===== config.mk =====
export PLATFORM = ihp-sg13g2
export DESIGN_NAME = var_delay_line
export DESIGN_NICKNAME = d
export VERILOG_FILES = /design/src/rtl/dly_pkg.sv /design/src/rtl/dly_stage.sv /design/src/rtl/var_delay_line.sv
export SDC_FILE = /design/constraint.sdc
export NUM_CORES = 1
export LEC_CHECK = 0
export BUFFER_PORTS_ARGS = -buffer_cell sg13g2_buf_2
export CAP_MARGIN = 20
export CORE_MARGIN = 20
export CORE_UTILIZATION = 55
export DETAILED_ROUTE_END_ITERATION = 10
export GPL_ROUTABILITY_DRIVEN = 0
export PLACE_DENSITY_LB_ADDON = 0.25
export REMOVE_ABC_BUFFERS = 1
export SYNTH_ARGS = -nofsm -noshare
export SYNTH_HDL_FRONTEND = slang
export SYNTH_HIERARCHICAL = 1
export SYNTH_SLANG_ARGS = --single-unit

===== constraint.sdc =====
create_clock -name clk -period 2.65 [get_ports clk]
set_input_delay 0.53 -clock clk [delete_from_list [all_inputs] [get_ports clk]]
set_output_delay 0.53 -clock clk [all_outputs]
set_load 0.02 [all_outputs]

===== src/rtl/dly_pkg.sv =====
// Shared definitions for the variable-length delay line: controller states
// and the width helper used to size the delay/occupancy fields.
package dly_pkg;

    typedef enum logic {
        RUN   = 1'b0,
        DRAIN = 1'b1
    } dly_state_e;

    function automatic int clog2(input int value);
        int r;
        r = 0;
        while ((1 << r) < value) r = r + 1;
        return r;
    endfunction

endpackage


===== src/rtl/dly_stage.sv =====
// One delay-line stage: data register without reset plus a valid bit that is
// cleared asynchronously by rst and synchronously by clr.
module dly_stage
    import dly_pkg::*;
#(
    parameter int WIDTH = 32
) (
    input  logic             clk,
    input  logic             rst,
    input  logic             ld,
    input  logic             clr,
    input  logic             d_valid,
    input  logic [WIDTH-1:0] d_data,
    output logic             q_valid,
    output logic [WIDTH-1:0] q_data
);

    logic             valid_q;
    logic             valid_d;
    logic [WIDTH-1:0] data_q;
    logic [WIDTH-1:0] data_d;

    always_comb begin
        valid_d = valid_q;
        data_d  = data_q;
        if (clr) begin
            valid_d = 1'b0;
        end else if (ld) begin
            valid_d = d_valid;
            data_d  = d_data;
        end
    end

    always_ff @(posedge clk or posedge rst) begin
        if (rst) valid_q <= 1'b0;
        else     valid_q <= valid_d;
    end

    // Data content is hidden by the valid mask downstream, so no reset needed.
    always_ff @(posedge clk) begin
        data_q <= data_d;
    end

    assign q_valid = valid_q;
    assign q_data  = data_q;

endmodule


===== src/rtl/var_delay_line.sv =====
// Delay line with run-time selectable length. A delay change waits for the
// line to drain so that in-flight words always leave with the delay they entered with.
module var_delay_line
    import dly_pkg::*;
#(
    parameter  int WIDTH     = 32,
    parameter  int MAX_DELAY = 32,
    parameter  int DEF_DELAY = 24,
    localparam int DW        = clog2(MAX_DELAY + 1)
) (
    input  logic             clk,
    input  logic             rst,
    input  logic             en,
    input  logic             flush,
    input  logic             in_valid,
    input  logic [WIDTH-1:0] in_data,
    output logic             in_ready,
    input  logic [DW-1:0]    dly_sel,
    output logic             out_valid,
    output logic [WIDTH-1:0] out_data,
    output logic [DW-1:0]    occupancy,
    output logic [DW-1:0]    dly_cur,
    output logic             dly_err,
    output dly_state_e       state_dbg
);

    dly_state_e       state_q, state_d;
    logic [DW-1:0]    cur_q, cur_d;
    logic [DW-1:0]    occ_q, occ_d;
    logic             err_q, err_d;

    logic [MAX_DELAY-1:0] st_valid;
    logic [WIDTH-1:0]     st_data [MAX_DELAY];
    logic [MAX_DELAY-1:0] ld_valid;
    logic [WIDTH-1:0]     ld_data [MAX_DELAY];

    logic             accept;
    logic             sel_legal;
    logic             tap_valid;
    logic [WIDTH-1:0] tap_data;

    assign in_ready  = (state_q == RUN) & en;
    assign accept    = in_valid & in_ready;
    assign sel_legal = (dly_sel != '0) && (dly_sel <= DW'(MAX_DELAY));

    // Stages at or beyond the active delay are fed invalid so they stay empty.
    always_comb begin
        ld_valid    = '0;
        ld_valid[0] = accept;
        ld_data[0]  = in_data;
        for (int i = 1; i < MAX_DELAY; i++) begin
            ld_valid[i] = (DW'(i) < cur_q) & st_valid[i-1];
            ld_data[i]  = st_data[i-1];
        end
    end

    for (genvar g = 0; g < MAX_DELAY; g++) begin : g_stage
        dly_stage #(.WIDTH(WIDTH)) u_stage (
            .clk     (clk),
            .rst     (rst),
            .ld      (en),
            .clr     (flush),
            .d_valid (ld_valid[g]),
            .d_data  (ld_data[g]),
            .q_valid (st_valid[g]),
            .q_data  (st_data[g])
        );
    end

    always_comb begin
        tap_valid = 1'b0;
        tap_data  = '0;
        for (int i = 0; i < MAX_DELAY; i++) begin
            if (DW'(i) == cur_q - DW'(1)) begin
                tap_valid = st_valid[i];
                tap_data  = st_data[i];
            end
        end
    end

    assign out_valid = tap_valid;
    assign out_data  = tap_valid ? tap_data : '0;

    always_comb begin
        state_d = state_q;
        cur_d   = cur_q;
        occ_d   = occ_q;
        err_d   = err_q | ~sel_legal;
        if (flush) begin
            state_d = RUN;
            occ_d   = '0;
            if (sel_legal) cur_d = dly_sel;
        end else if (en) begin
            case ({accept, tap_valid})
                2'b10:   occ_d = occ_q + DW'(1);
                2'b01:   occ_d = occ_q - DW'(1);
                default: occ_d = occ_q;
            endcase
            case (state_q)
                RUN: begin
                    if (sel_legal && (dly_sel != cur_q)) begin
                        if (occ_q == '0) cur_d   = dly_sel;
                        else             state_d = DRAIN;
                    end
                end
                DRAIN: begin
                    if (dly_sel == cur_q) begin
                        state_d = RUN;
                    end else if (occ_q == '0) begin
                        state_d = RUN;
                        if (sel_legal) cur_d = dly_sel;
                    end
                end
                default: state_d = RUN;
            endcase
        end
    end

    always_ff @(posedge clk or posedge rst) begin
        if (rst) begin
            state_q <= RUN;
            cur_q   <= DW'(DEF_DELAY);
            occ_q   <= '0;
            err_q   <= 1'b0;
        end else begin
            state_q <= state_d;
            cur_q   <= cur_d;
            occ_q   <= occ_d;
            err_q   <= err_d;
        end
    end

    assign occupancy = occ_q;
    assign dly_cur   = cur_q;
    assign dly_err   = err_q;
    assign state_dbg = state_q;

endmodule

==> results by stage, run 1 <==
Clocking:
- The clock reaches the later pin of the worst-skew pair after 0.43 ns.
- The count of H-tree levels built during CTS is 5.
- CTS placed an instance of sg13g2_buf_16 at the clock tree root.
- Clock-pin slew was measured on the worst setup and hold paths at 0.02 ns.
- Buffers inserted during clock tree synthesis total 183.
- Counting along the longest clock path gives a buffer depth of 4.
- The number of buffers inserted by hold repair at cts is 0.
- The sink count of the clock tree is 1070.
- TritonCTS built the clock tree.

Floorplan:
- The die covers 196000 um2.
- The core area is 160000 um2.
- The number of top-level pins is 91.
- The floorplan step set the die height to 443 um.
- Measured along the x axis, the die boundary spans 443 um.
- The starting utilization of the core area is 55.9%.
- The count of standard-cell rows is 105.
- The number of tapcells is 0.

Logic synthesis:
- The cell count after synthesis is 3511.
- After synthesis, the most frequently instantiated cells are sg13g2_dfrbpq_1, sg13g2_mux2_1, sg13g2_a22oi_1.
- The sequential cell area fraction in the yosys report is 58.7%.
- In the post-synthesis netlist, the biggest area contributors are sg13g2_dfrbpq_1, sg13g2_mux2_1, sg13g2_a22oi_1.
- The cell with the most instances after synthesis is sg13g2_dfrbpq_1.
- The proportion of netlist area held by the largest area contributor is 58.7%.
- In the synthesized netlist the dominant register cell turns out to be sg13g2_dfrbpq_1.
- Counting flops and latches in the post-synthesis netlist gives 1070.
- Synthesis instantiated 36 different standard cells from the library.
- The cell taking the most area after synthesis is sg13g2_dfrbpq_1.
- The Yosys step of the flow raised 35 warnings.
- The total standard cell area after synthesis is 89200 um2.
- In this run the mean area of a mapped cell was 25.4 um2.

Worst hold path:
- The worst hold path passes through 2 cells.
- The path class of the tightest hold or removal check is input port to register.

Cells and area:
- The post-layout instance area is 105000 um2.
- Compared with the post-synthesis result, the final layout area differs by 17.9%.
- The proportion of layout cells with a drive suffix above 1 is 14.7%.
- After the last flow step, the layout net total stands at 5045.
- 0 antenna diodes ended up in the layout.
- The number of non-filler instances in the completed layout is 5007.

Timing:
- For the final database, setup skew stands at 0.0365 ns.
- The final hold violation count is 0.
- The minimum hold slack is 0.284 ns.
- In this run the tightest slew margin relative to its limit is 78.0%.
- Counting I/O delays and the setup requirement, the final critical path takes 2.62 ns.
- The number of max-fanout violations in the final report is 1.
- The setup violation total in the final timing report is 0.
- The post-route clock period utilization is 98.9%.
- The peak clock frequency supported by timing is 0.381 GHz.
- The pin slew with the least headroom to its limit is 0.553 ns.
- The number of max-slew violations in the final report came to 0.
- Setup repair after global routing could not meet its margin everywhere.

Detailed routing:
- The length of routed wiring on Metal2 is 104 mm.
- The wire length on Metal4 is 16.6 mm.
- The overall via count from detail_route is 34200.
- The pre-antenna-repair detailed-routing pass consisted of 5 iterations.
- The total length of routed Metal3 wires is 106 mm.
- The count of nets left with antenna violations once routing finished came out at 0.
- In the routed design, unresolved DRC markers number 0.
- The ratio of routed vias to standard cells is 6.83.
- The total wire length is 227 mm.
- The iteration-0 DRC count of the detailed router is 2714.
- Dividing the detail-routed wire length by the instance count gives 45.3 um.

Worst setup path:
- The kind of capture point of the worst setup path is a primary output.
- The critical path in this run is classified as register to primary output.
- The worst-path maximum fanout is 8.
- The number of cells on the worst reg-to-reg path is 11.
- The kind of start point of the critical path is a register.
- STA puts the critical path data required time at 2.12 ns.
- For the worst setup path, the data arrival time is 2.09 ns.

Power:
- VDD sags by at most 0.00734 V.
- For this design the ratio of total power to cell area is 460 nW/um2.
- Summed over all cells, the static leakage comes to 4230 nW.

Global routing:
- The total global routing track utilization is 14.6%.
- The maximum number of pins on one net before global-route repair is 17.
- The total overflow reported by the global router is 0.
- The number of antenna violations at the first check in global routing is 0.
- The Metal3 usage in global routing is 24.9%.
- The global routing Metal2 resource utilization is 32.5%.
- Global routing consumed, on the Metal4 layer, 1.56% of the routing resources.
- The global-route wire length before repair is 313 mm.
- The number of global-route vias before repair is 34200.
- The layer flagged by global routing as most heavily used is Metal2.

Placed design:
- The number of buffers added on ports is 90.
- The detailed-placement wirelength estimate is 169 mm.
- The number of placed instances with taps included is 4790.
- The instance area at placement is 95200 um2.

Run:
- The tool flagged a number of max-cap violations equal to 0.

Status:
- The checks that failed: fanout limit.
- The run finished, with violations left.
## flip-flops by register name, indices dropped and copies added, names as in the netlist
name                     cells
g_stage.u_stage/q_valid     32
state_dbg                    1
g_stage.u_stage/q_data    1024
occupancy                    6
dly_cur                      6
dly_err                      1
## layout by cell type, fill, tap and decap left out, types with 4 or more instances in the layout
master,count
sg13g2_nand2_2,8
sg13g2_dfrbpq_1,1064
sg13g2_buf_2,230
sg13g2_nor4_2,23
sg13g2_dfrbpq_2,6
sg13g2_tiehi,1024
sg13g2_buf_1,201
sg13g2_nor2b_1,11
sg13g2_a21oi_1,46
sg13g2_nor4_1,15
sg13g2_nor3_2,15
sg13g2_buf_4,88
sg13g2_nand2b_1,39
sg13g2_nor2_1,59
sg13g2_nand4_1,143
sg13g2_nor2b_2,36
sg13g2_mux2_2,64
sg13g2_nand2_1,45
sg13g2_o21ai_1,18
sg13g2_inv_1,56
sg13g2_nor3_1,7
sg13g2_buf_8,58
sg13g2_mux2_1,979
sg13g2_nor2_2,12
sg13g2_nand2b_2,4
sg13g2_xor2_1,4
sg13g2_buf_16,190
sg13g2_and2_1,16
sg13g2_nand3_1,8
sg13g2_a22oi_1,515
## final timing paths
| path | startpoint | slack, ns | to |
|---|---|---|---|
| max | dly_cur[5] | 0.03 | out_data[25] |
| min | in_data[20] | 0.28 | g_stage[0].u_stage/q_data[20] |
| max reg2reg | dly_cur[4] | 0.75 | occupancy[5] |
| min reg2reg | g_stage[6].u_stage/q_data[25] | 0.31 | g_stage[7].u_stage/q_data[25] |
| max in group asynchronous | rst | 1.79 | occupancy[0] |
| min in group asynchronous | rst | 0.38 | g_stage[22].u_stage/q_valid |
## metrics by stage
step           power (mW)  TNS [ns]  setup slack, ns  util [%]
6_report             48.4         0           0.0283      65.9
5_1_grt              49.4    -0.656          -0.0639      65.9
4_1_cts              48.1   -0.0648          -0.0238      65.6
3_5_place_dp         32.7         0           0.0479      59.6
3_3_place_gp         32.5         0           0.0911      59.6
2_1_floorplan        30.7    -14.24           -0.412         -
## kinds of logic (layout without fill, tap and decap cells)
kind of cell           count (synthesis)  count (layout)  share of synthesized area [%]
XOR/XNOR                               7               7                          0.114
AO/OA/AOI/OAI                        584             584                           6.99
other                                 32            1024                          0.260
AND/OR/NAND/NOR                      455             455                           5.01
buffers and inverters                320             824                           7.54
flip-flops                          1070            1070                           58.7
multiplexers                        1043            1043                           21.3
## cell type report
type                            instances  area, um2
Clock buffer                          189       8570
Clock inverter                          1       7.26
Fill cell                            7027      54400
Inverter                               56        305
Multi-Input combinational cell       2089      30300
Sequential cell                      1070      52400
Tie cell                             1024       7430
Timing Repair Buffer                  578       6240
## report_power, final
part / switching [mW] / internal [mW]
sequential: 2.17 / 26.7
combinational: 1.69 / 2.35
clock: 5.14 / 10.4
## metal layers
layer   part of all wire [%]  up-vias
Metal1                     -    16000
Metal2                    46    16400
Metal3                    47     1789
Metal4                   7.3       60
Metal5                  0.24        -
## repair_timing
item	CTS	global route
pin swaps	26	47
gates resized for setup	142	75
setup endpoints to repair	33	33
setup buffers	20	8
## worst max-delay path: stages, from the launching register on
cell and delay, ns:
sg13g2_dfrbpq_2 0.22, sg13g2_nand2b_1 0.16, sg13g2_buf_2 0.15, sg13g2_nor3_2 0.23
sg13g2_buf_2 0.28, sg13g2_a22oi_1 0.15, sg13g2_nand4_1 0.08, sg13g2_nor4_1 0.06
sg13g2_buf_1 0.10, sg13g2_nor2_1 0.12, sg13g2_buf_2 0.14
Power figures use the tool's default switching activity.
==> run 2, diff against run 1 <==
- BUFFER_PORTS_ARGS: -buffer_cell sg13g2_buf_2 -> default
- DONT_BUFFER_PORTS: default -> 1
==> run 2 against run 1 <==
  * The flow still finishes with violations (fanout limit)
  * Flip-flop and latch count unchanged
  * Routed wire length up 0.56%
  * Worst setup slack better by 0.045 ns
  * Combinational power about the same
  * Die area unchanged
  * Critical path depth up 1
  * First-iteration DRC count up 16%
  * Cell count down 0.74%
  * Core utilization up 0.13 points
  * Count of clock-buffer cells in the layout unchanged
  * Clock skew down 0.022 ns
  * Critical endpoint is now out_data[23]
  * Highest routed layer unchanged
==> results by stage, run 2 (synthesis gave the netlist of run 1 again) <==
Status:
- The flow ran to the end, but the final reports show violations.
- The final reports fail on fanout limit.

Timing:
- The number of max-slew violations in the final report is 0.
- The clock period could shrink to 2.58 ns.
- The final hold violation count came to 0.
- The summed negative setup slack over all endpoints is 0 ns.
- Setup repair after global routing could not meet its margin everywhere.
- The tightest hold path in the finished design has a slack of 0.197 ns.
- Measured against its own limit, the worst slew margin works out to 71.2%.
- Across the routed clock network, the largest skew measured is 0.0146 ns.
- The worst-case setup margin in the final layout is 0.0730 ns.
- The post-route clock period utilization is 97.2%.
- At the pin with the least slew margin, the transition time is 0.722 ns.
- The number of max-fanout violations in the final report is 1.
- Static timing analysis puts the maximum clock frequency at 0.388 GHz.
- Setup violations remaining at the end of the flow were counted as 0.

Detailed routing:
- The number of iterations in the first detailed-routing pass is 5.
- The length of routed wiring on Metal2 is 108 mm.
- Detailed routing placed a total of 103 mm of wire on Metal3.
- The detail-routed net length per standard cell is 45.9 um.
- In the routed layout, each cell is associated on average with a via count of 6.87.
- For this block, the via count after detailed routing is 34100.
- The final antenna-violating net count is 0.
- The first routing iteration left 3137 violations.
- The final layout contains routed wiring with a total length of 228 mm.
- After detailed routing, the Metal4 layer carries 15.8 mm of wire.
- After detailed routing, the number of remaining DRC violations is 0.

Worst hold path:
- In this run the most critical hold path is launched from flush.
- The path class of the tightest hold or removal check is input port to register.

Floorplan:
- The flow inserted 0 tap cells.
- The count of standard-cell rows is 105.
- The number of top-level pins is 91.
- The starting utilization of the core area is 55.9%.
- The floorplan die area is 196000 um2.
- The height of the die is 443 um.
- The width of the chip is 443 um.
- The total area inside the core boundary comes to 160000 um2.

Cells and area:
- The most frequent standard cell in the layout excluding fill and tap cells is sg13g2_dfrbpq_1.
- Relative to the synthesized area, the layout overhead comes to 18.2%.
- The post-route netlist has 13.6% of its cells at a drive strength greater than 1.
- The top cell types in the final layout, fill and taps aside, are sg13g2_dfrbpq_1, sg13g2_tiehi, sg13g2_mux2_1.
- Once layout is complete, the utilization of the core stands at 66.0%.
- The final net count is 5008.
- The flip-flop count of the largest register, all copies and words added is 1024.
- The filler cell count is 7009.
- The count of inserted antenna diode cells is 0.

Power:
- The design draws 48.4 mW.
- Combinational logic burns 8.3% of the power.
- Internal power comes to 39.4 mW.
- The total power per unit cell area is 459 nW/um2.
- Summed over all nets, the switching power comes to 9.02 mW.
- The leakage power of the design is 4220 nW.
- The switching share of power is 18.6%.
- Registers are responsible for 59.7% of the overall power.
- The clock share of power is 32.0%.
- IR analysis of the VDD net gives a maximum drop of 0.00982 V.

Clocking:
- The clock slew seen by the registers of the worst setup and hold paths is 0.02 ns.
- In this run, CTS created clock tree buffers numbering 183.
- The TritonCTS clock tree is built.
- The clock insertion delay at the later pin of the skew report is 0.41 ns.
- The deepest clock path buffer count is 4.
- For this design, the sink count on the clock tree is 1070.
- The root buffer selected by CTS is sg13g2_buf_16.
- The H-tree was split into 5 levels.

Global routing:
- Global routing used 14.6% of the available tracks.
- For this run the aggregate overflow at the end of global routing stands at 0.
- In the global route stage, Metal2 resource usage came out at 34.2%.
- Entering global routing, the biggest net connects 100 pins.
- The Metal4 routing resource usage after global routing is 1.16%.
- The number of antenna violations at the first check in global routing was 1.
- In this run the most used layer during global routing was Metal2.
- The number of global-route vias before repair was 33800.
- Global routing used 24.1% of the available Metal3 tracks.
- The global-route wire length before repair is 314 mm.

Worst setup path:
- The kind of capture point of the worst setup path is a primary output.
- The worst-path maximum fanout is 8.
- STA classifies the critical path startpoint as a register.
- The worst setup path is of the register to primary output kind.
- At the worst endpoint, the arrival time is 2.05 ns.
- In this run the critical register-to-register path is launched from dly_cur[4].
- The data required time of the worst path is 2.12 ns.
- The timing startpoint of the critical path is dly_cur[3].

Placed design:
- The detailed-placement wirelength estimate is 167 mm.
- At the placement stage, the worst setup path has a slack of 0.0543 ns.
- The number of buffers added on ports is 0.

Run:
- The tool flagged a number of max-cap violations equal to 0.
run 2: metal layers:
metal   share of wire [%]  up-vias
Metal1                  -    15900
Metal2                 47    16400
Metal3                 45     1758
Metal4                6.9       80
Metal5               0.39        -
run 2: critical path, stage by stage, from the launching register on:
cell and delay, ns:
sg13g2_dfrbpq_2 0.21, sg13g2_buf_8 0.09, sg13g2_or4_1 0.17, sg13g2_nor2_2 0.11
sg13g2_buf_8 0.12, sg13g2_buf_8 0.10, sg13g2_a22oi_1 0.09, sg13g2_nand4_1 0.20
sg13g2_nor4_2 0.27, sg13g2_buf_2 0.15, sg13g2_nor2_1 0.04, sg13g2_buf_4 0.09
run 2: metrics by stage:
step	instances	instance area, um2
2_1_floorplan	4239	90000
3_3_place_gp	4700	94400
3_5_place_dp	4700	94400
4_1_cts	4926	104000
5_1_grt	4970	105000
6_report	4970	105000
run 2: final timing paths:
| check | end | slack [ns] | cells past startpoint |
|---|---|---|---|
| setup / recovery | out_data[23] | 0.07 | 11 |
| hold / removal | state_dbg | 0.20 | 1 |
| setup reg to reg | occupancy[5] | 0.52 | 13 |
| hold reg to reg | g_stage[14].u_stage/q_valid | 0.31 | 2 |
| max in group asynchronous | occupancy[4] | 1.92 | 2 |
| min in group asynchronous | g_stage[12].u_stage/q_valid | 0.26 | 1 |
run 2: final cells by class:
class | count | area, um2 | area share [%]
tie | 1024 | 7430 | 7.05
multi-input combinational | 2089 | 30400 | 28.8
timing repair buffer | 541 | 6340 | 6.02
sequential | 1070 | 52400 | 49.7
clock buffer | 189 | 8570 | 8.13
clock inverter | 1 | 7.26 | 0.00688
inverter | 56 | 307 | 0.291
run 2: timing repair:
action | CTS | global route
resized for setup | 146 | 155
hold endpoints to repair | 0 | 0
hold buffers | 0 | 0
pin swaps | 32 | 74
setup endpoints to repair | 33 | 33
setup buffers | 38 | 47
run 2: power groups by stage:
stage / Sequential [mW] / Clock (mW) / Combinational (mW)
6_report: 28.9 / 15.5 / 4.02
5_1_grt: 29.2 / 16.0 / 4.30
4_1_cts: 28.8 / 15.4 / 3.81
3_5_place_dp: 29.0 / 0 / 3.66
3_3_place_gp: 28.9 / 0 / 3.58
2_1_floorplan: 27.9 / 0 / 2.77
==> run 3, diff against run 2 <==
- GPL_TIMING_DRIVEN: default -> 0
- RECOVER_POWER: default -> 50
- REMOVE_ABC_BUFFERS: 1 -> default
==> run 3 against run 2 <==
  * The flow finishes with violations (fanout limit, setup timing)
  * Cell area grew 5.0%
  * Sequential power is essentially flat
  * Via count grew 13%
  * First-iteration DRC count grew 55%
  * Total power grew 1.9%
  * Largest cell class unchanged
  * Highest routed layer unchanged
==> results by stage, run 3 (synthesis gave the netlist of run 1 again) <==
Worst hold path:
- The type of the worst min-delay path is input port to register.
- In this run the most critical hold path is launched from flush.
- The end of the worst hold path is g_stage[21].u_stage/q_valid.
- Counting instances, the worst hold path has a depth of 1.

Power:
- The worst IR drop on VDD is 0.00611 V.
- The internal portion of the total power is 39.7 mW.
- The fraction of power consumed by sequential logic is 58.4%.
- The leakage power of the design is 4110 nW.
- The total power per unit cell area is 446 nW/um2.
- Of the total power, the share spent switching nets is 19.5%.
- The analysis attributes to net switching a power of 9.60 mW.
- The clock share of power is 31.8%.
- The combinational share of power is 9.8%.
- After layout, the design draws a total of 49.3 mW.

Cells and area:
- The library cell used most frequently in the layout, excluding fill and tap cells, is sg13g2_dfrbpq_1.
- At the end of the flow the core is filled with cells to 69.4%.
- Compared with the post-synthesis result, the final layout area differs by 24.1%.
- The number of non-filler instances in the completed layout is 5100.
- The final net count is 5137.
- The register with the most flip-flops in the layout has 1024 of them.
- Leaving out fill and tap cells, the most frequent cells in the layout are sg13g2_dfrbpq_1, sg13g2_tiehi, sg13g2_mux2_1.
- Cells with a size suffix above 1 make up 13.8% of the layout.

Worst setup path:
- The data arrival at the endpoint of the critical path is 2.19 ns.
- The slack of the worst reg-to-reg path is 0.73 ns.
- The critical path is of the register to primary output type.
- The worst-path maximum fanout is 8.
- The startpoint identified for the worst register-to-register timing path is dly_cur[0].
- In this run the critical register-to-register path is captured at occupancy[5].
- The data required time of the worst path is 2.12 ns.
- STA classifies the critical path endpoint as a primary output.
- The number of cells on the worst reg-to-reg path is 15.
- The kind of start point of the critical path is a register.

Clocking:
- The number of buffers created by CTS is 183.
- The sink count of the clock tree is 1070.
- The tree is rooted in a sg13g2_buf_16.
- The deepest clock path buffer count is 4.
- The clock insertion delay at the later pin of the skew report is 0.42 ns.
- Clock-pin slew was measured on the worst setup and hold paths at 0.02 ns.
- TritonCTS built the clock tree.
- CTS built an H-tree with a depth of 5.
- The number of buffers inserted by hold repair at cts is 0.

Floorplan:
- Once the floorplan was initialized, standard cells occupied 55.9% of the core.
- The core area is 160000 um2.
- The number of top-level pins is 91.
- The width of the chip is 443 um.
- The initialized floorplan defines 105 standard-cell rows.
- From bottom edge to top edge, the die measures 443 um.
- The number of tapcells is 0.
- The floorplan die area is 196000 um2.

Timing:
- Measured against its own limit, the worst slew margin works out to 74.4%.
- Based on the critical path, the design can be clocked at up to 0.368 GHz.
- The pin slew with the least headroom to its limit is 0.641 ns.
- Setup repair after global routing could not meet its margin everywhere.
- The routed design could run at a clock period as short as 2.72 ns.
- The final hold violation count came to 0.
- The worst-case setup margin in the final layout is -0.0708 ns.
- The setup violation total in the final timing report is 12.
- The largest clock skew in the final design is 0.0130 ns.
- The number of max-fanout violations in the final report was 2.
- The minimum hold slack is 0.173 ns.
- The number of max-slew violations in the final report is 0.
- The post-route clock period utilization is 103%.

Global routing:
- The number of antenna violations at the first check in global routing is 5.
- The maximum number of pins on one net before global-route repair is 100.
- The first global-routing pass estimated 396 mm of wire.
- Global routing consumed, over all layers together, 19.7% of the routing resources.
- The number of global-route vias before repair is 35400.
- The total overflow reported by the global router is 0.

Detailed routing:
- The ratio of routed vias to standard cells is 7.59.
- The final antenna-violating net count is 0.
- The iteration-0 DRC count of the detailed router is 4868.
- The total wire length is 310 mm.
- After detailed routing, the average wire length per cell comes to 60.9 um.
- Before antenna repair, the detailed router went through 5 iterations.
- In the routed design, unresolved DRC markers number 0.
- The detailed router placed 38700 vias in this run.

Status:
- The flow ran to the end, but the final reports show violations.
- The checks that failed: fanout limit, setup timing.

Run:
- The max-capacitance violation count is 0.

Placed design:
- The worst setup slack after placement is -1.40 ns.
- The number of placed instances with taps included is 4716.
- The number of buffers added on ports is 0.
- The HPWL after detailed placement is 220 mm.
## run 3: layer usage
layer / up-vias / global-route usage, % / wire (um)
Metal5: - / 0.822 / 7210
Metal1: 16200 / - / -
Metal3: 3591 / 32.0 / 136000
Metal4: 503 / 6.55 / 49100
Metal2: 18500 / 40.8 / 118000
## run 3: power by group through the flow
stage / Sequential [mW] / Clock, mW / Combinational [mW]
detailed placement: 28.8 / 0 / 4.30
CTS: 28.6 / 15.4 / 4.86
global placement: 28.7 / 0 / 4.01
floorplan: 27.9 / 0 / 3.25
finish: 28.8 / 15.7 / 4.83
global route: 29.0 / 16.0 / 5.02
## run 3: repair_timing
item | CTS | global route
endpoints found under the setup margin | 34 | 33
gates resized for setup | 771 | 113
setup buffers | 163 | 47
endpoints found under the hold margin | 0 | 0
pin swaps | 214 | 174
## run 3: layout make-up
cell class | count | area [um2]
flip-flops and latches | 1070 | 52400
fillers | 6376 | 48900
multi-input cells | 2089 | 30400
clock buffers | 189 | 8570
repair buffers | 420 | 7900
tie cells | 1024 | 7430
plain buffers | 250 | 3660
inverters | 56 | 318
clock inverters | 1 | 7.26
diodes | 1 | 5.44
## run 3: how the worst max path moves through the flow
stage               cells after the start  slack, ns            to  startpoint
CTS                                    11      -0.11  out_data[27]  dly_cur[0]
finish                                 11      -0.07  out_data[22]  dly_cur[0]
detailed placement                     12      -1.40  out_data[25]  dly_cur[5]
global placement                       10      -0.97  out_data[25]  dly_cur[1]
global route                           14      -0.23  out_data[20]  dly_cur[2]
floorplan                              10       0.66  out_data[10]  dly_cur[0]
## run 3: metrics by stage
stage / TNS (ns) / instance area [um2]
floorplan: 0 / 96400
global placement: -25.61 / 96400
detailed placement: -37.74 / 98000
CTS: -1.86 / 114000
global route: -4.83 / 111000
finish: -0.430 / 111000
## run 3: critical path: stages, from the launching register on
cell and delay [ns]:
sg13g2_dfrbpq_2 0.22, sg13g2_buf_8 0.10, sg13g2_buf_8 0.07, sg13g2_or2_1 0.09
sg13g2_buf_8 0.11, sg13g2_nor2_2 0.08, sg13g2_buf_2 0.18, sg13g2_buf_8 0.17
sg13g2_a22oi_1 0.15, sg13g2_nand4_1 0.20, sg13g2_nor4_2 0.23, sg13g2_nor2_2 0.17
